$ cat config.mk
export PLATFORM = asap7
export DESIGN_NAME = input_debounce
export DESIGN_NICKNAME = d
export VERILOG_FILES = /design/src/rtl/debounce_pkg.sv /design/src/rtl/debounce_bit.sv /design/src/rtl/input_debounce.sv
export SDC_FILE = /design/constraint.sdc
export NUM_CORES = 1
export LEC_CHECK = 0
export ABC_CLOCK_PERIOD_IN_PS = 680
export BUFFER_PORTS_ARGS = -buffer_cell BUFx2_ASAP7_75t_R
export CORE_ASPECT_RATIO = 0.8
export CORE_MARGIN = 2
export CORE_UTILIZATION = 45
export CORNER = TC
export CTS_CLUSTER_SIZE = 12
export DETAILED_ROUTE_END_ITERATION = 16
export PLACE_DENSITY = 0.71
export SLEW_MARGIN = 15
export SYNTH_ARGS = -nofsm -noshare
export SYNTH_HDL_FRONTEND = slang
export SYNTH_SLANG_ARGS = --single-unit
$ cat constraint.sdc
# times in ps, capacitances in fF
create_clock -name clk -period 680 [get_ports clk]
set_input_delay 68 -clock clk [delete_from_list [all_inputs] [get_ports clk]]
set_output_delay 68 -clock clk [all_outputs]
set_load 1 [all_outputs]
$ cat src/rtl/debounce_pkg.sv
// Shared encodings and defaults for the input debounce slice.
// The optional rise/fall edge pulses are controlled by the macro DEBOUNCE_EDGE_EN.
package debounce_pkg;

   typedef enum logic {
      ST_STABLE  = 1'b0,
      ST_PENDING = 1'b1
   } db_state_t;

   localparam int DEFAULT_STABLE_CYCLES = 50000;
   localparam int DEFAULT_CNT_W         = 16;

   // The counter tops out at stable_cycles-1, so that value must fit in cnt_w bits.
   function automatic bit cfg_ok(input int cnt_w, input int stable_cycles);
      return (stable_cycles >= 1) &&
             ((longint'(stable_cycles) - 64'sd1) < (longint'(1) << cnt_w));
   endfunction

endpackage

$ cat src/rtl/debounce_bit.sv
// One debounce channel: 2-flop synchroniser, stability FSM/counter, registered pulses.
// With DEBOUNCE_EDGE_EN defined the rise/fall flops are built, otherwise rise/fall tie to 0.
//
//   state      | meaning
//   -----------+---------------------------------------------------------------
//   ST_STABLE  | synchronised input matches clean; counter parked at 0
//   ST_PENDING | new level seen; counting consecutive clocks it has held
module debounce_bit
   import debounce_pkg::*;
#(
   parameter int CNT_W         = DEFAULT_CNT_W,
   parameter int STABLE_CYCLES = DEFAULT_STABLE_CYCLES
) (
   input  logic clk,
   input  logic rst,
   input  logic raw,
   output logic clean,
   output logic changed,
   output logic rise,
   output logic fall
);

   if (!cfg_ok(CNT_W, STABLE_CYCLES)) begin : g_bad_cfg
      $error("debounce_bit: STABLE_CYCLES must be >= 1 and STABLE_CYCLES-1 must fit in CNT_W bits");
   end

   localparam logic [CNT_W-1:0] CNT_LAST = CNT_W'(STABLE_CYCLES - 1);
   localparam logic [CNT_W-1:0] CNT_ONE  = CNT_W'(1);

   logic             s1;
   logic             s2;
   db_state_t        state;
   db_state_t        state_nx;
   logic [CNT_W-1:0] cnt;
   logic [CNT_W-1:0] cnt_nx;
   logic             clean_nx;
   logic             upd;

   always_comb begin
      state_nx = state;
      cnt_nx   = cnt;
      clean_nx = clean;
      upd      = 1'b0;
      unique case (state)
         ST_STABLE: begin
            cnt_nx = '0;
            if (s2 != clean) begin
               // A single-cycle requirement is already met by the first differing sample.
               if (STABLE_CYCLES == 1) begin
                  clean_nx = s2;
                  upd      = 1'b1;
               end else begin
                  state_nx = ST_PENDING;
                  cnt_nx   = CNT_ONE;
               end
            end
         end
         ST_PENDING: begin
            if (s2 == clean) begin
               state_nx = ST_STABLE;
               cnt_nx   = '0;
            end else if (cnt == CNT_LAST) begin
               clean_nx = s2;
               upd      = 1'b1;
               cnt_nx   = '0;
               state_nx = ST_STABLE;
            end else begin
               cnt_nx = cnt + CNT_ONE;
            end
         end
         default: begin
            state_nx = ST_STABLE;
            cnt_nx   = '0;
         end
      endcase
   end

   always_ff @(posedge clk or posedge rst) begin
      if (rst) begin
         s1      <= 1'b0;
         s2      <= 1'b0;
         state   <= ST_STABLE;
         cnt     <= '0;
         clean   <= 1'b0;
         changed <= 1'b0;
      end else begin
         s1      <= raw;
         s2      <= s1;
         state   <= state_nx;
         cnt     <= cnt_nx;
         clean   <= clean_nx;
         changed <= upd;
      end
   end

`ifdef DEBOUNCE_EDGE_EN
   always_ff @(posedge clk or posedge rst) begin
      if (rst) begin
         rise <= 1'b0;
         fall <= 1'b0;
      end else begin
         rise <= upd & clean_nx;
         fall <= upd & ~clean_nx;
      end
   end
`else
   assign rise = 1'b0;
   assign fall = 1'b0;
`endif

endmodule

$ cat src/rtl/input_debounce.sv
// Debounces WIDTH independent switch lines into clock-synchronous levels (bit0->a, bit1->b, bit2->c).
// rise/fall pulses exist only when DEBOUNCE_EDGE_EN is defined; the port list never changes.
module input_debounce
   import debounce_pkg::*;
#(
   parameter int WIDTH         = 3,
   parameter int CNT_W         = DEFAULT_CNT_W,
   parameter int STABLE_CYCLES = DEFAULT_STABLE_CYCLES
) (
   input  logic             clk,
   input  logic             rst,
   input  logic [WIDTH-1:0] raw,
   output logic [WIDTH-1:0] clean,
   output logic             changed,
   output logic [WIDTH-1:0] rise,
   output logic [WIDTH-1:0] fall
);

   logic [WIDTH-1:0] changed_bit;

   for (genvar i = 0; i < WIDTH; i++) begin : g_bit
      debounce_bit #(
         .CNT_W         (CNT_W),
         .STABLE_CYCLES (STABLE_CYCLES)
      ) u_bit (
         .clk     (clk),
         .rst     (rst),
         .raw     (raw[i]),
         .clean   (clean[i]),
         .changed (changed_bit[i]),
         .rise    (rise[i]),
         .fall    (fall[i])
      );
   end

   // Per-bit flags are already registered, so the OR keeps the one-clock pulse shape.
   assign changed = |changed_bit;

endmodule
==> results of run 1 <==
[power by group through the flow]
| stage | Combinational (W) | Clock, W | Sequential (W) |
|---|---|---|---|
| floorplan | 0.00000979 | 0 | 0.0000694 |
| global placement | 0.0000101 | 0 | 0.0000695 |
| detailed placement | 0.0000102 | 0 | 0.0000696 |
| CTS | 0.0000102 | 0.0000855 | 0.0000676 |
| global route | 0.0000111 | 0.0000892 | 0.0000677 |
| finish | 0.0000103 | 0.0000842 | 0.0000676 |
[registers in the layout (all words and copies together), names as in the netlist]
register,cells
g_bit.u_bit.state,3
g_bit.u_bit.clean,3
g_bit.u_bit.cnt,48
g_bit.u_bit.changed,3
g_bit.u_bit.s1,3
g_bit.u_bit.s2,3
[per-stage QoR]
stage | cells | hold slack, ps | utilization | area (sq um) | setup slack, ps
after floorplan | 359 | 46.6 | - | 48.7 | 395
after global placement | 415 | 47.6 | 0.516 | 49.8 | 365
after detailed placement | 415 | 47.3 | 0.516 | 49.8 | 362
after CTS | 431 | 3.11 | 0.535 | 51.7 | 358
after global routing | 431 | 0.618 | 0.535 | 51.7 | 345
final | 431 | 6.41 | 0.535 | 51.7 | 354
[worst register-to-register path, stage delays in order, from the launching register on]
cell and delay (ps):
DFFASRHQNx1 81, OR4x1 66, OR4x1 57, OA211x2 59
OA211x2 58
[worst max-delay path by stage]
stage,startpoint,endpoint,cells past startpoint,slack (ps)
after global routing,g_bit[0].u_bit.cnt[0],g_bit[0].u_bit.cnt[14],4,345
after floorplan,g_bit[0].u_bit.cnt[0],g_bit[0].u_bit.cnt[10],6,395
after CTS,g_bit[0].u_bit.cnt[0],g_bit[0].u_bit.cnt[14],4,358
final,g_bit[0].u_bit.cnt[0],g_bit[0].u_bit.cnt[14],4,354
after detailed placement,g_bit[0].u_bit.cnt[0],g_bit[0].u_bit.cnt[14],4,362
after global placement,g_bit[0].u_bit.cnt[0],g_bit[0].u_bit.cnt[14],4,365
[layout make-up]
class | instances | area, sq um | area share
Clock buffer | 15 | 1.72 | 0.0333
Timing Repair Buffer | 9 | 0.671 | 0.0130
Tie cell | 69 | 3.02 | 0.0584
Tap cell | 64 | 1.87 | 0.0361
Sequential cell | 63 | 23.9 | 0.462
Multi-Input combinational cell | 186 | 19.3 | 0.374
Inverter | 24 | 1.06 | 0.0206
Clock inverter | 1 | 0.102 | 0.00198
[cell usage after synthesis]
cell type    number
BUFx3             3
OR4x1            22
TIELOx1           1
XOR2x2           10
NOR2x1            6
OR2x2             7
OA21x2            9
OR5x1             6
BUFx2            13
NAND2x1          21
DFFASRHQNx1      63
AND3x2            5
BUFx6f            1
AND2x4            5
AND4x1            1
NOR3x1            5
OA211x2           5
AND3x1           24
OR3x1            25
AND2x2           12
XNOR2x2           5
AO21x1            2
INVx1            24
TIEHIx1           1
OAI21x1          16
[per-layer routing]
layer  part of all wire  global-route usage  wire, um  vias up
M1                    -                   -         -     1067
M2                 0.45               0.110       312     1570
M3                 0.45              0.0773       313      111
M4                0.091              0.0232        64       13
M5                0.014              0.0138        10        0
M6                    0                   0         0        0
M7                    0                   0         0        -
[kinds of logic after synthesis]
logic type | Yosys count
flops | 63
compound gates | 32
xor+xnor | 15
other cells | 2
buf+inv | 41
simple gates | 139
==> impl_metrics.json, run 1 <==
{
  "layout-drive-gt1-share": 0.229,
  "path_cells": "OR4x1, OR4x1, OA211x2, OA211x2",
  "route.detailed.wl_per_inst_um": 1.62,
  "first_iter_violations": 93,
  "cts_sinks": 63,
  "end_kind": "flop",
  "min_period_ps": 326,
  "ys_seq_elements": 63,
  "grt_first_pass_wirelength_um": 1160,
  "worstSetupStartpointType": "flop",
  "clk_pin_slew_ps": 21,
  "totalWireLength_um": 700,
  "ir_drop_mv": 1.72,
  "io_pins": 15,
  "criticalPathCategory": "flop to flop",
  "ys_top_cells_by_area": "DFFASRHQNx1 52%, OR4x1 4.9%, OR3x1 4.8%, AND3x1 4.6%, OAI21x1 4.1%",
  "dp_hpwl_um": 498,
  "numCtsBuffers": 9,
  "clock_latency_ps": 61,
  "antenna_cells": 0,
  "yosys.area_share.simple": 0.293,
  "synth_area_leader_cell": "DFFASRHQNx1",
  "synth_comb_area_leader": "simple AND/OR/NAND/NOR gates",
  "num_rows": 32,
  "nNetsFinal": 367,
  "grt_pass1_vias": 2442,
  "p_comb_frac": 0.063,
  "seqPwrFrac": 0.417,
  "die_height_um": 13.0,
  "worst_pin_slew_ps": 207,
  "hp-class": "input port to flop",
  "synth_cell_type_count": 25,
  "cp_data_arrival_time_ps": 382,
  "cpMaxStageDelayCell": "DFFASRHQNx1",
  "area_growth_syn_to_layout_pct": 13.0,
  "synth-adder-area-share": 0,
  "dr.pass1.iters": 2,
  "p_per_area_mw_per_mm2": 3140,
  "finalMaxSlewViolations": 0,
  "holdBufCountCts": 0,
  "cell_internal_pwr_w": 0.000115,
  "via_per_inst": 6.41,
  "final_cell_mix": "63 x DFFASRHQNx1, 63 x TIEHIx1, 25 x OR3x1, 24 x AND3x1, 23 x INVx1",
  "fillers": 462,
  "synthCells": 292,
  "period_share": 0.480,
  "cp_num_buf_inv": 0,
  "rsz0062_at_grt": "no",
  "grt_overflow": 0,
  "yosys_warnings": 1,
  "clock_power_share": 0.519,
  "synth-compound-area-share": 0.0775,
  "max-cap-violations": 0,
  "worstReg2RegEnd": "g_bit[0].u_bit.cnt[14]",
  "avgSynthCellArea_sq_um": 0.157,
  "worstPathRequired_ps": 736,
  "status": "finished, final reports clean",
  "cts.root.buffer_cell": "BUFx4",
  "r2r.worst_path.cells": 4,
  "grtUsageTotal": 0.0454,
  "maxSlewHeadroom": 0.353,
  "slowest_delay_ps": 81,
  "dieArea_sq_um": 199,
  "cp_max_fo": 15,
  "swShare": 0.293,
  "finalPower_w": 0.000162,
  "vias": 2761,
  "whs_endpoint": "g_bit[1].u_bit.s1",
  "place.port_buffers": 8,
  "cts_resized": 0,
  "yosysSeqAreaShare": 0.522,
  "hold_viol_final": 0,
  "start_util": 0.473,
  "cts_setup_buffers": 0,
  "fin_worst_skew_ps": 3.68,
  "whs_path_depth": 1,
  "postRouteAntennaNets": 0,
  "synth_top_area_share": 0.522,
  "synthXorXnorAreaFrac": 0.0526,
  "final-setup-viol-count": 0,
  "path_delay_family": "simple AND/OR/NAND/NOR gates",
  "r2r_slack_ps": 354,
  "fmax_mhz": 3070,
  "syn-cell-area_sq_um": 45.7,
  "cts_tree": "done",
  "tns_ps": 0,
  "reg2reg_from": "g_bit[0].u_bit.cnt[0]",
  "min-delay-start": "raw[1]",
  "die_w_um": 15.3,
  "switchingPower_w": 0.0000475,
  "htreeDepth": 3,
  "clk_path_buf_depth": 2,
  "route.detailed.drc": 0,
  "gp_congestion": 0.526,
  "grt_start_max_net_pins": 64,
  "leakagePower_nw": 33.2,
  "design.core.area_sq_um": 96.6
}
Note: power is estimated with default switching activity, not from simulation.
==> inputs of run 2 (changes only) <==
--- a/config.mk
+++ b/config.mk
@@ -5,7 +5,7 @@
 export SDC_FILE = /design/constraint.sdc
 export NUM_CORES = 1
 export LEC_CHECK = 0
-export ABC_CLOCK_PERIOD_IN_PS = 680
+export ABC_CLOCK_PERIOD_IN_PS = 330
 export BUFFER_PORTS_ARGS = -buffer_cell BUFx2_ASAP7_75t_R
 export CORE_ASPECT_RATIO = 0.8
 export CORE_MARGIN = 2
==> constraint.sdc (replaced) <==
# times in ps, capacitances in fF
create_clock -name clk -period 330 [get_ports clk]
set_input_delay 33 -clock clk [delete_from_list [all_inputs] [get_ports clk]]
set_output_delay 33 -clock clk [all_outputs]
set_load 1 [all_outputs]
==> run 2 against run 1 <==
  * Sequential power is 100% higher
  * Flip-flop and latch count unchanged
  * Via count increased by 5.1%
  * First-iteration DRC count is 34% lower
  * Power grew 100%
  * Cell count increased by 3.2%
  * Critical path type unchanged
  * Largest cell class unchanged
==> impl_metrics.json, run 2 (synthesized netlist as in run 1, its figures left out) <==
{
  "status": "finished, final reports clean",
  "period_share": 0.899,
  "hold_viol_final": 0,
  "grt_pass1_vias": 2680,
  "cp-startpoint": "g_bit[0].u_bit.cnt[1]",
  "cp_data_arrival_time_ps": 353,
  "maxSlewHeadroom": 0.479,
  "totalWireLength_um": 751,
  "setup_slack_ps": 33.4,
  "cp_num_buf_inv": 0,
  "grt_overflow": 0,
  "final_cell_mix": "63 x DFFASRHQNx1, 63 x TIEHIx1, 25 x OR3x1, 24 x AND3x1, 23 x INVx1",
  "worstSetupStartpointType": "flop",
  "postRouteAntennaNets": 0,
  "route.detailed.drc": 0,
  "rsz0062_at_grt": "no",
  "first_iter_violations": 61,
  "end_kind": "flop",
  "fin_worst_skew_ps": 3.80,
  "antenna_cells": 0,
  "clk_pin_slew_ps": 22,
  "worst_pin_slew_ps": 167,
  "ir_drop_mv": 5.15,
  "cts_resized": 0,
  "p_per_area_mw_per_mm2": 6170,
  "die_w_um": 15.3,
  "path_cells": "OR4x1, OR4x1, OA211x2, OA211x2",
  "largest_reg_flops": 48,
  "io_pins": 15,
  "num_rows": 32,
  "route.detailed.wl_per_inst_um": 1.69,
  "path_delay_family": "compound AO/OA/AOI/OAI gates",
  "cp_max_fo": 15,
  "min_period_ps": 297,
  "cts_tree": "done",
  "final-setup-viol-count": 0,
  "slowest_delay_ps": 78,
  "regMostFlops": "g_bit.u_bit.cnt",
  "cts.root.buffer_cell": "BUFx4",
  "htreeDepth": 3,
  "die_height_um": 13.0,
  "clk_path_buf_depth": 2,
  "max-cap-violations": 0,
  "fmax_mhz": 3370,
  "grtUsageTotal": 0.0482,
  "nNetsFinal": 381,
  "hp-class": "input port to asynchronous set/reset pin",
  "design.core.area_sq_um": 96.6,
  "layout-drive-gt1-share": 0.257,
  "tns_ps": 0,
  "start_util": 0.473,
  "whs_ps": 2.50,
  "criticalPathCategory": "flop to flop",
  "dieArea_sq_um": 199,
  "reg2reg_from": "g_bit[0].u_bit.cnt[1]",
  "place.port_buffers": 8,
  "cts_sinks": 63,
  "dp_hpwl_um": 535,
  "finalMaxSlewViolations": 0,
  "cpMaxStageDelayCell": "DFFASRHQNx1",
  "worstPathRequired_ps": 386,
  "grt_first_pass_wirelength_um": 1240,
  "gp_congestion": 0.518,
  "numCtsBuffers": 9,
  "vias": 2903,
  "pre_cts_ws_ps": 38.1,
  "via_per_inst": 6.52,
  "leakagePower_nw": 34.4,
  "area_growth_syn_to_layout_pct": 15.1,
  "fillers": 499,
  "dr.pass1.iters": 3,
  "clock_latency_ps": 62,
  "grt_start_max_net_pins": 38
}
-- run 2: layer usage --
metal	share of wire	wire length [um]	vias up	global-route usage
M1	-	-	1095	-
M2	0.41	309	1654	0.116
M3	0.46	343	141	0.0865
M4	0.11	86	13	0.0204
M5	0.016	12	0	0.0145
M6	0	0	0	0
M7	0	0	-	0
-- run 2: final cells by class --
type	instances	area (sq um)	area share
Clock buffer	10	1.12	0.0213
Timing Repair Buffer	23	1.78	0.0338
Tap cell	64	1.87	0.0355
Clock inverter	6	0.525	0.00998
Inverter	24	1.06	0.0202
Multi-Input combinational cell	186	19.3	0.368
Tie cell	69	3.02	0.0574
Sequential cell	63	23.9	0.454
-- run 2: timing repair --
| item | in CTS | in global routing |
|---|---|---|
| hold endpoints to repair | 3 | 2 |
| setup buffers | 0 | 0 |
| hold buffers | 6 | 2 |
-- run 2: path summary, 6_finish.rpt --
path                                     endpoint  slack (ps)  depth (start not counted)
setup / recovery           g_bit[0].u_bit.cnt[14]          33                          4
hold / removal             g_bit[0].u_bit.changed           2                          2
setup reg to reg           g_bit[0].u_bit.cnt[14]          33                          4
hold reg to reg                 g_bit[0].u_bit.s2          46                          1
max in group asynchronous  g_bit[1].u_bit.cnt[11]         234                          3
min in group clk                g_bit[0].u_bit.s1           4                          3
-- run 2: stage by stage --
stage | util | total power (W) | instance area (sq um) | instances
6_report | 0.545 | 0.000325 | 52.6 | 445
5_1_grt | 0.545 | 0.000337 | 52.6 | 445
4_1_cts | 0.543 | 0.000326 | 52.5 | 443
3_5_place_dp | 0.522 | 0.000166 | 50.4 | 421
3_3_place_gp | 0.522 | 0.000165 | 50.4 | 421
2_1_floorplan | - | 0.000163 | 48.7 | 359
-- run 2: power breakdown --
part,leakage [nW],switching (W),internal (W)
Sequential,9.31,0.00000337,0.000135
Combinational,23.1,0.0000168,0.00000803
Clock,2.00,0.0000908,0.0000704
Total,34.4,0.000111,0.000214
-- run 2: worst register-to-register path, stage delays in order (launching register included) --
cell and delay [ps]:
DFFASRHQNx1 78, OR4x1 48, OR4x1 51, OA211x2 61
OA211x2 53
==> inputs of run 3 (changes only) <==
--- a/config.mk
+++ b/config.mk
@@ -14,6 +14,7 @@
 export CTS_CLUSTER_SIZE = 12
 export DETAILED_ROUTE_END_ITERATION = 16
 export PLACE_DENSITY = 0.71
+export REMOVE_ABC_BUFFERS = 1
 export SLEW_MARGIN = 15
 export SYNTH_ARGS = -nofsm -noshare
 export SYNTH_HDL_FRONTEND = slang
==> run 3 against run 2 <==
  * Cell area increased by 0.30%
  * Largest cell class unchanged
  * Register-to-register slack improved by 3 ps
  * Combinational power decreased by 5%
  * Worst hold slack improved by 3.5 ps
  * Highest routed layer unchanged
  * Sequential power about the same
  * Count of clock-buffer cells in the layout increased by 5
  * Wire length decreased by 7.1%
  * Sequential share of layout area decreased by 0.14 points
  * Via count decreased by 2.6%
  * First-iteration DRC count increased by 52%
  * Die area unchanged
==> impl_metrics.json, run 3 (synthesized netlist as in run 1, its figures left out) <==
{
  "worstReg2RegEnd": "g_bit[0].u_bit.cnt[14]",
  "fin_util": 0.546,
  "ir_drop_mv": 3.19,
  "rsz0062_at_grt": "no",
  "cts_setup_buffers": 0,
  "worst_pin_slew_ps": 110,
  "whs_ps": 6.02,
  "dr_wl_m4_um": 64,
  "grt_first_pass_wirelength_um": 1170,
  "seqPwrFrac": 0.400,
  "worstPathRequired_ps": 387,
  "wl_m2_um": 297,
  "htreeDepth": 3,
  "whs_path_depth": 3,
  "finalMaxSlewViolations": 0,
  "totalWireLength_um": 698,
  "io_pins": 15,
  "fin_cells": 442,
  "cts.root.buffer_cell": "BUFx4",
  "period_share": 0.890,
  "gp_congestion": 0.553,
  "wl_m3_um": 324,
  "cts_tree": "done",
  "clk_path_buf_depth": 2,
  "clock_latency_ps": 61,
  "dieArea_sq_um": 199,
  "antenna_cells": 0,
  "die_w_um": 15.3,
  "r2r_slack_ps": 36,
  "status": "finished, final reports clean",
  "cp_max_fo": 15,
  "clk_pin_slew_ps": 20,
  "fmax_mhz": 3410,
  "grt_pass1_vias": 2468,
  "route.detailed.wl_per_inst_um": 1.58,
  "max-cap-violations": 0,
  "grt_overflow": 0,
  "postRouteAntennaNets": 0,
  "reg2reg_from": "g_bit[0].u_bit.cnt[1]",
  "placed_area_sq_um": 50.3,
  "nNetsFinal": 378,
  "route.detailed.drc": 0,
  "first_iter_violations": 93,
  "switchingPower_w": 0.0000969,
  "cell_internal_pwr_w": 0.000251,
  "grtUsageTotal": 0.0449,
  "cp_data_arrival_time_ps": 351,
  "hold_viol_final": 0,
  "path_cells": "OR4x1, OR4x1, OA211x2, OA211x2",
  "dp.cells": 419,
  "largest_reg_flops": 48,
  "p_per_area_mw_per_mm2": 6600,
  "cpMaxStageDelayCell": "DFFASRHQNx1",
  "leakagePower_nw": 34.8,
  "area_growth_syn_to_layout_pct": 15.4,
  "criticalPathCategory": "flop to flop",
  "worstSetupStartpointType": "flop",
  "cts_sinks": 63,
  "start_util": 0.473,
  "regMostFlops": "g_bit.u_bit.cnt",
  "num_rows": 32,
  "place.port_buffers": 8,
  "dp_hpwl_um": 507,
  "via_per_inst": 6.40,
  "whs_endpoint": "g_bit[2].u_bit.s1",
  "final_cell_mix": "63 x DFFASRHQNx1, 63 x TIEHIx1, 25 x OR3x1, 24 x AND3x1, 23 x INVx1",
  "layout-drive-gt1-share": 0.251,
  "numCtsBuffers": 9,
  "maxSlewHeadroom": 0.658,
  "hp-class": "input port to flop",
  "tns_ps": 0,
  "swShare": 0.278,
  "end_kind": "flop",
  "dr.pass1.iters": 4,
  "final-setup-viol-count": 0,
  "min_period_ps": 294,
  "r2r.worst_path.cells": 4,
  "clock_power_share": 0.533,
  "final_cell_area_sq_um": 52.8,
  "p_comb_frac": 0.067,
  "die_height_um": 13.0,
  "fin_worst_skew_ps": 3.85,
  "min-delay-start": "raw[2]",
  "vias": 2827,
  "slowest_delay_ps": 77,
  "design.core.area_sq_um": 96.6,
  "grt_start_max_net_pins": 41
}
[run 3: metal layers]
layer | vias up | global-route usage | share of wire
M3 | 122 | 0.0798 | 0.46
M6 | 0 | 0 | 0
M1 | 1089 | - | -
M5 | 0 | 0.0126 | 0.016
M2 | 1602 | 0.106 | 0.43
M4 | 14 | 0.0230 | 0.092
M7 | - | 0 | 0
[run 3: layout make-up]
class / count / area, sq um
clock buffer: 15 / 1.92
multi-input combinational: 186 / 19.3
tap: 64 / 1.87
sequential: 63 / 23.9
clock inverter: 1 / 0.0729
fill: 504 / 43.8
timing repair buffer: 20 / 1.59
inverter: 24 / 1.06
tie: 69 / 3.02
[run 3: what timing repair did]
item	4_1_cts	5_1_grt
hold endpoints to repair	26	0
setup endpoints to repair	0	0
hold buffers	7	0
gates resized for setup	0	0
[run 3: worst max path at each step]
stage	cells after the start	to	start	slack, ps
finish	4	g_bit[0].u_bit.cnt[14]	g_bit[0].u_bit.cnt[1]	36
global route	4	g_bit[0].u_bit.cnt[14]	g_bit[0].u_bit.cnt[1]	30
CTS	4	g_bit[0].u_bit.cnt[14]	g_bit[0].u_bit.cnt[1]	37
detailed placement	4	g_bit[0].u_bit.cnt[14]	g_bit[0].u_bit.cnt[1]	39
global placement	4	g_bit[0].u_bit.cnt[14]	g_bit[0].u_bit.cnt[1]	43
floorplan	4	g_bit[0].u_bit.cnt[14]	g_bit[0].u_bit.cnt[0]	28
[run 3: worst max-delay path: cells and delay by family, from the launching register on]
kind	cells	cell delay (ps)
AOI/OAI and AO/OA	2	114
and+or+nand+nor	2	98
DFF	1	77
[run 3: power by group through the flow]
| stage | registers (W) | clock network (W) | logic (W) |
|---|---|---|---|
| 2_1_floorplan | 0.000143 | 0 | 0.0000180 |
| 3_3_place_gp | 0.000143 | 0 | 0.0000217 |
| 3_5_place_dp | 0.000143 | 0 | 0.0000219 |
| 4_1_cts | 0.000139 | 0.000188 | 0.0000233 |
| 5_1_grt | 0.000139 | 0.000196 | 0.0000252 |
| 6_report | 0.000139 | 0.000186 | 0.0000235 |
[run 3: stage by stage]
step	setup WS, ps	power [W]
2_1_floorplan	28.1	0.000161
3_3_place_gp	43.0	0.000165
3_5_place_dp	39.1	0.000165
4_1_cts	37.2	0.000351
5_1_grt	30.5	0.000360
6_report	36.3	0.000348
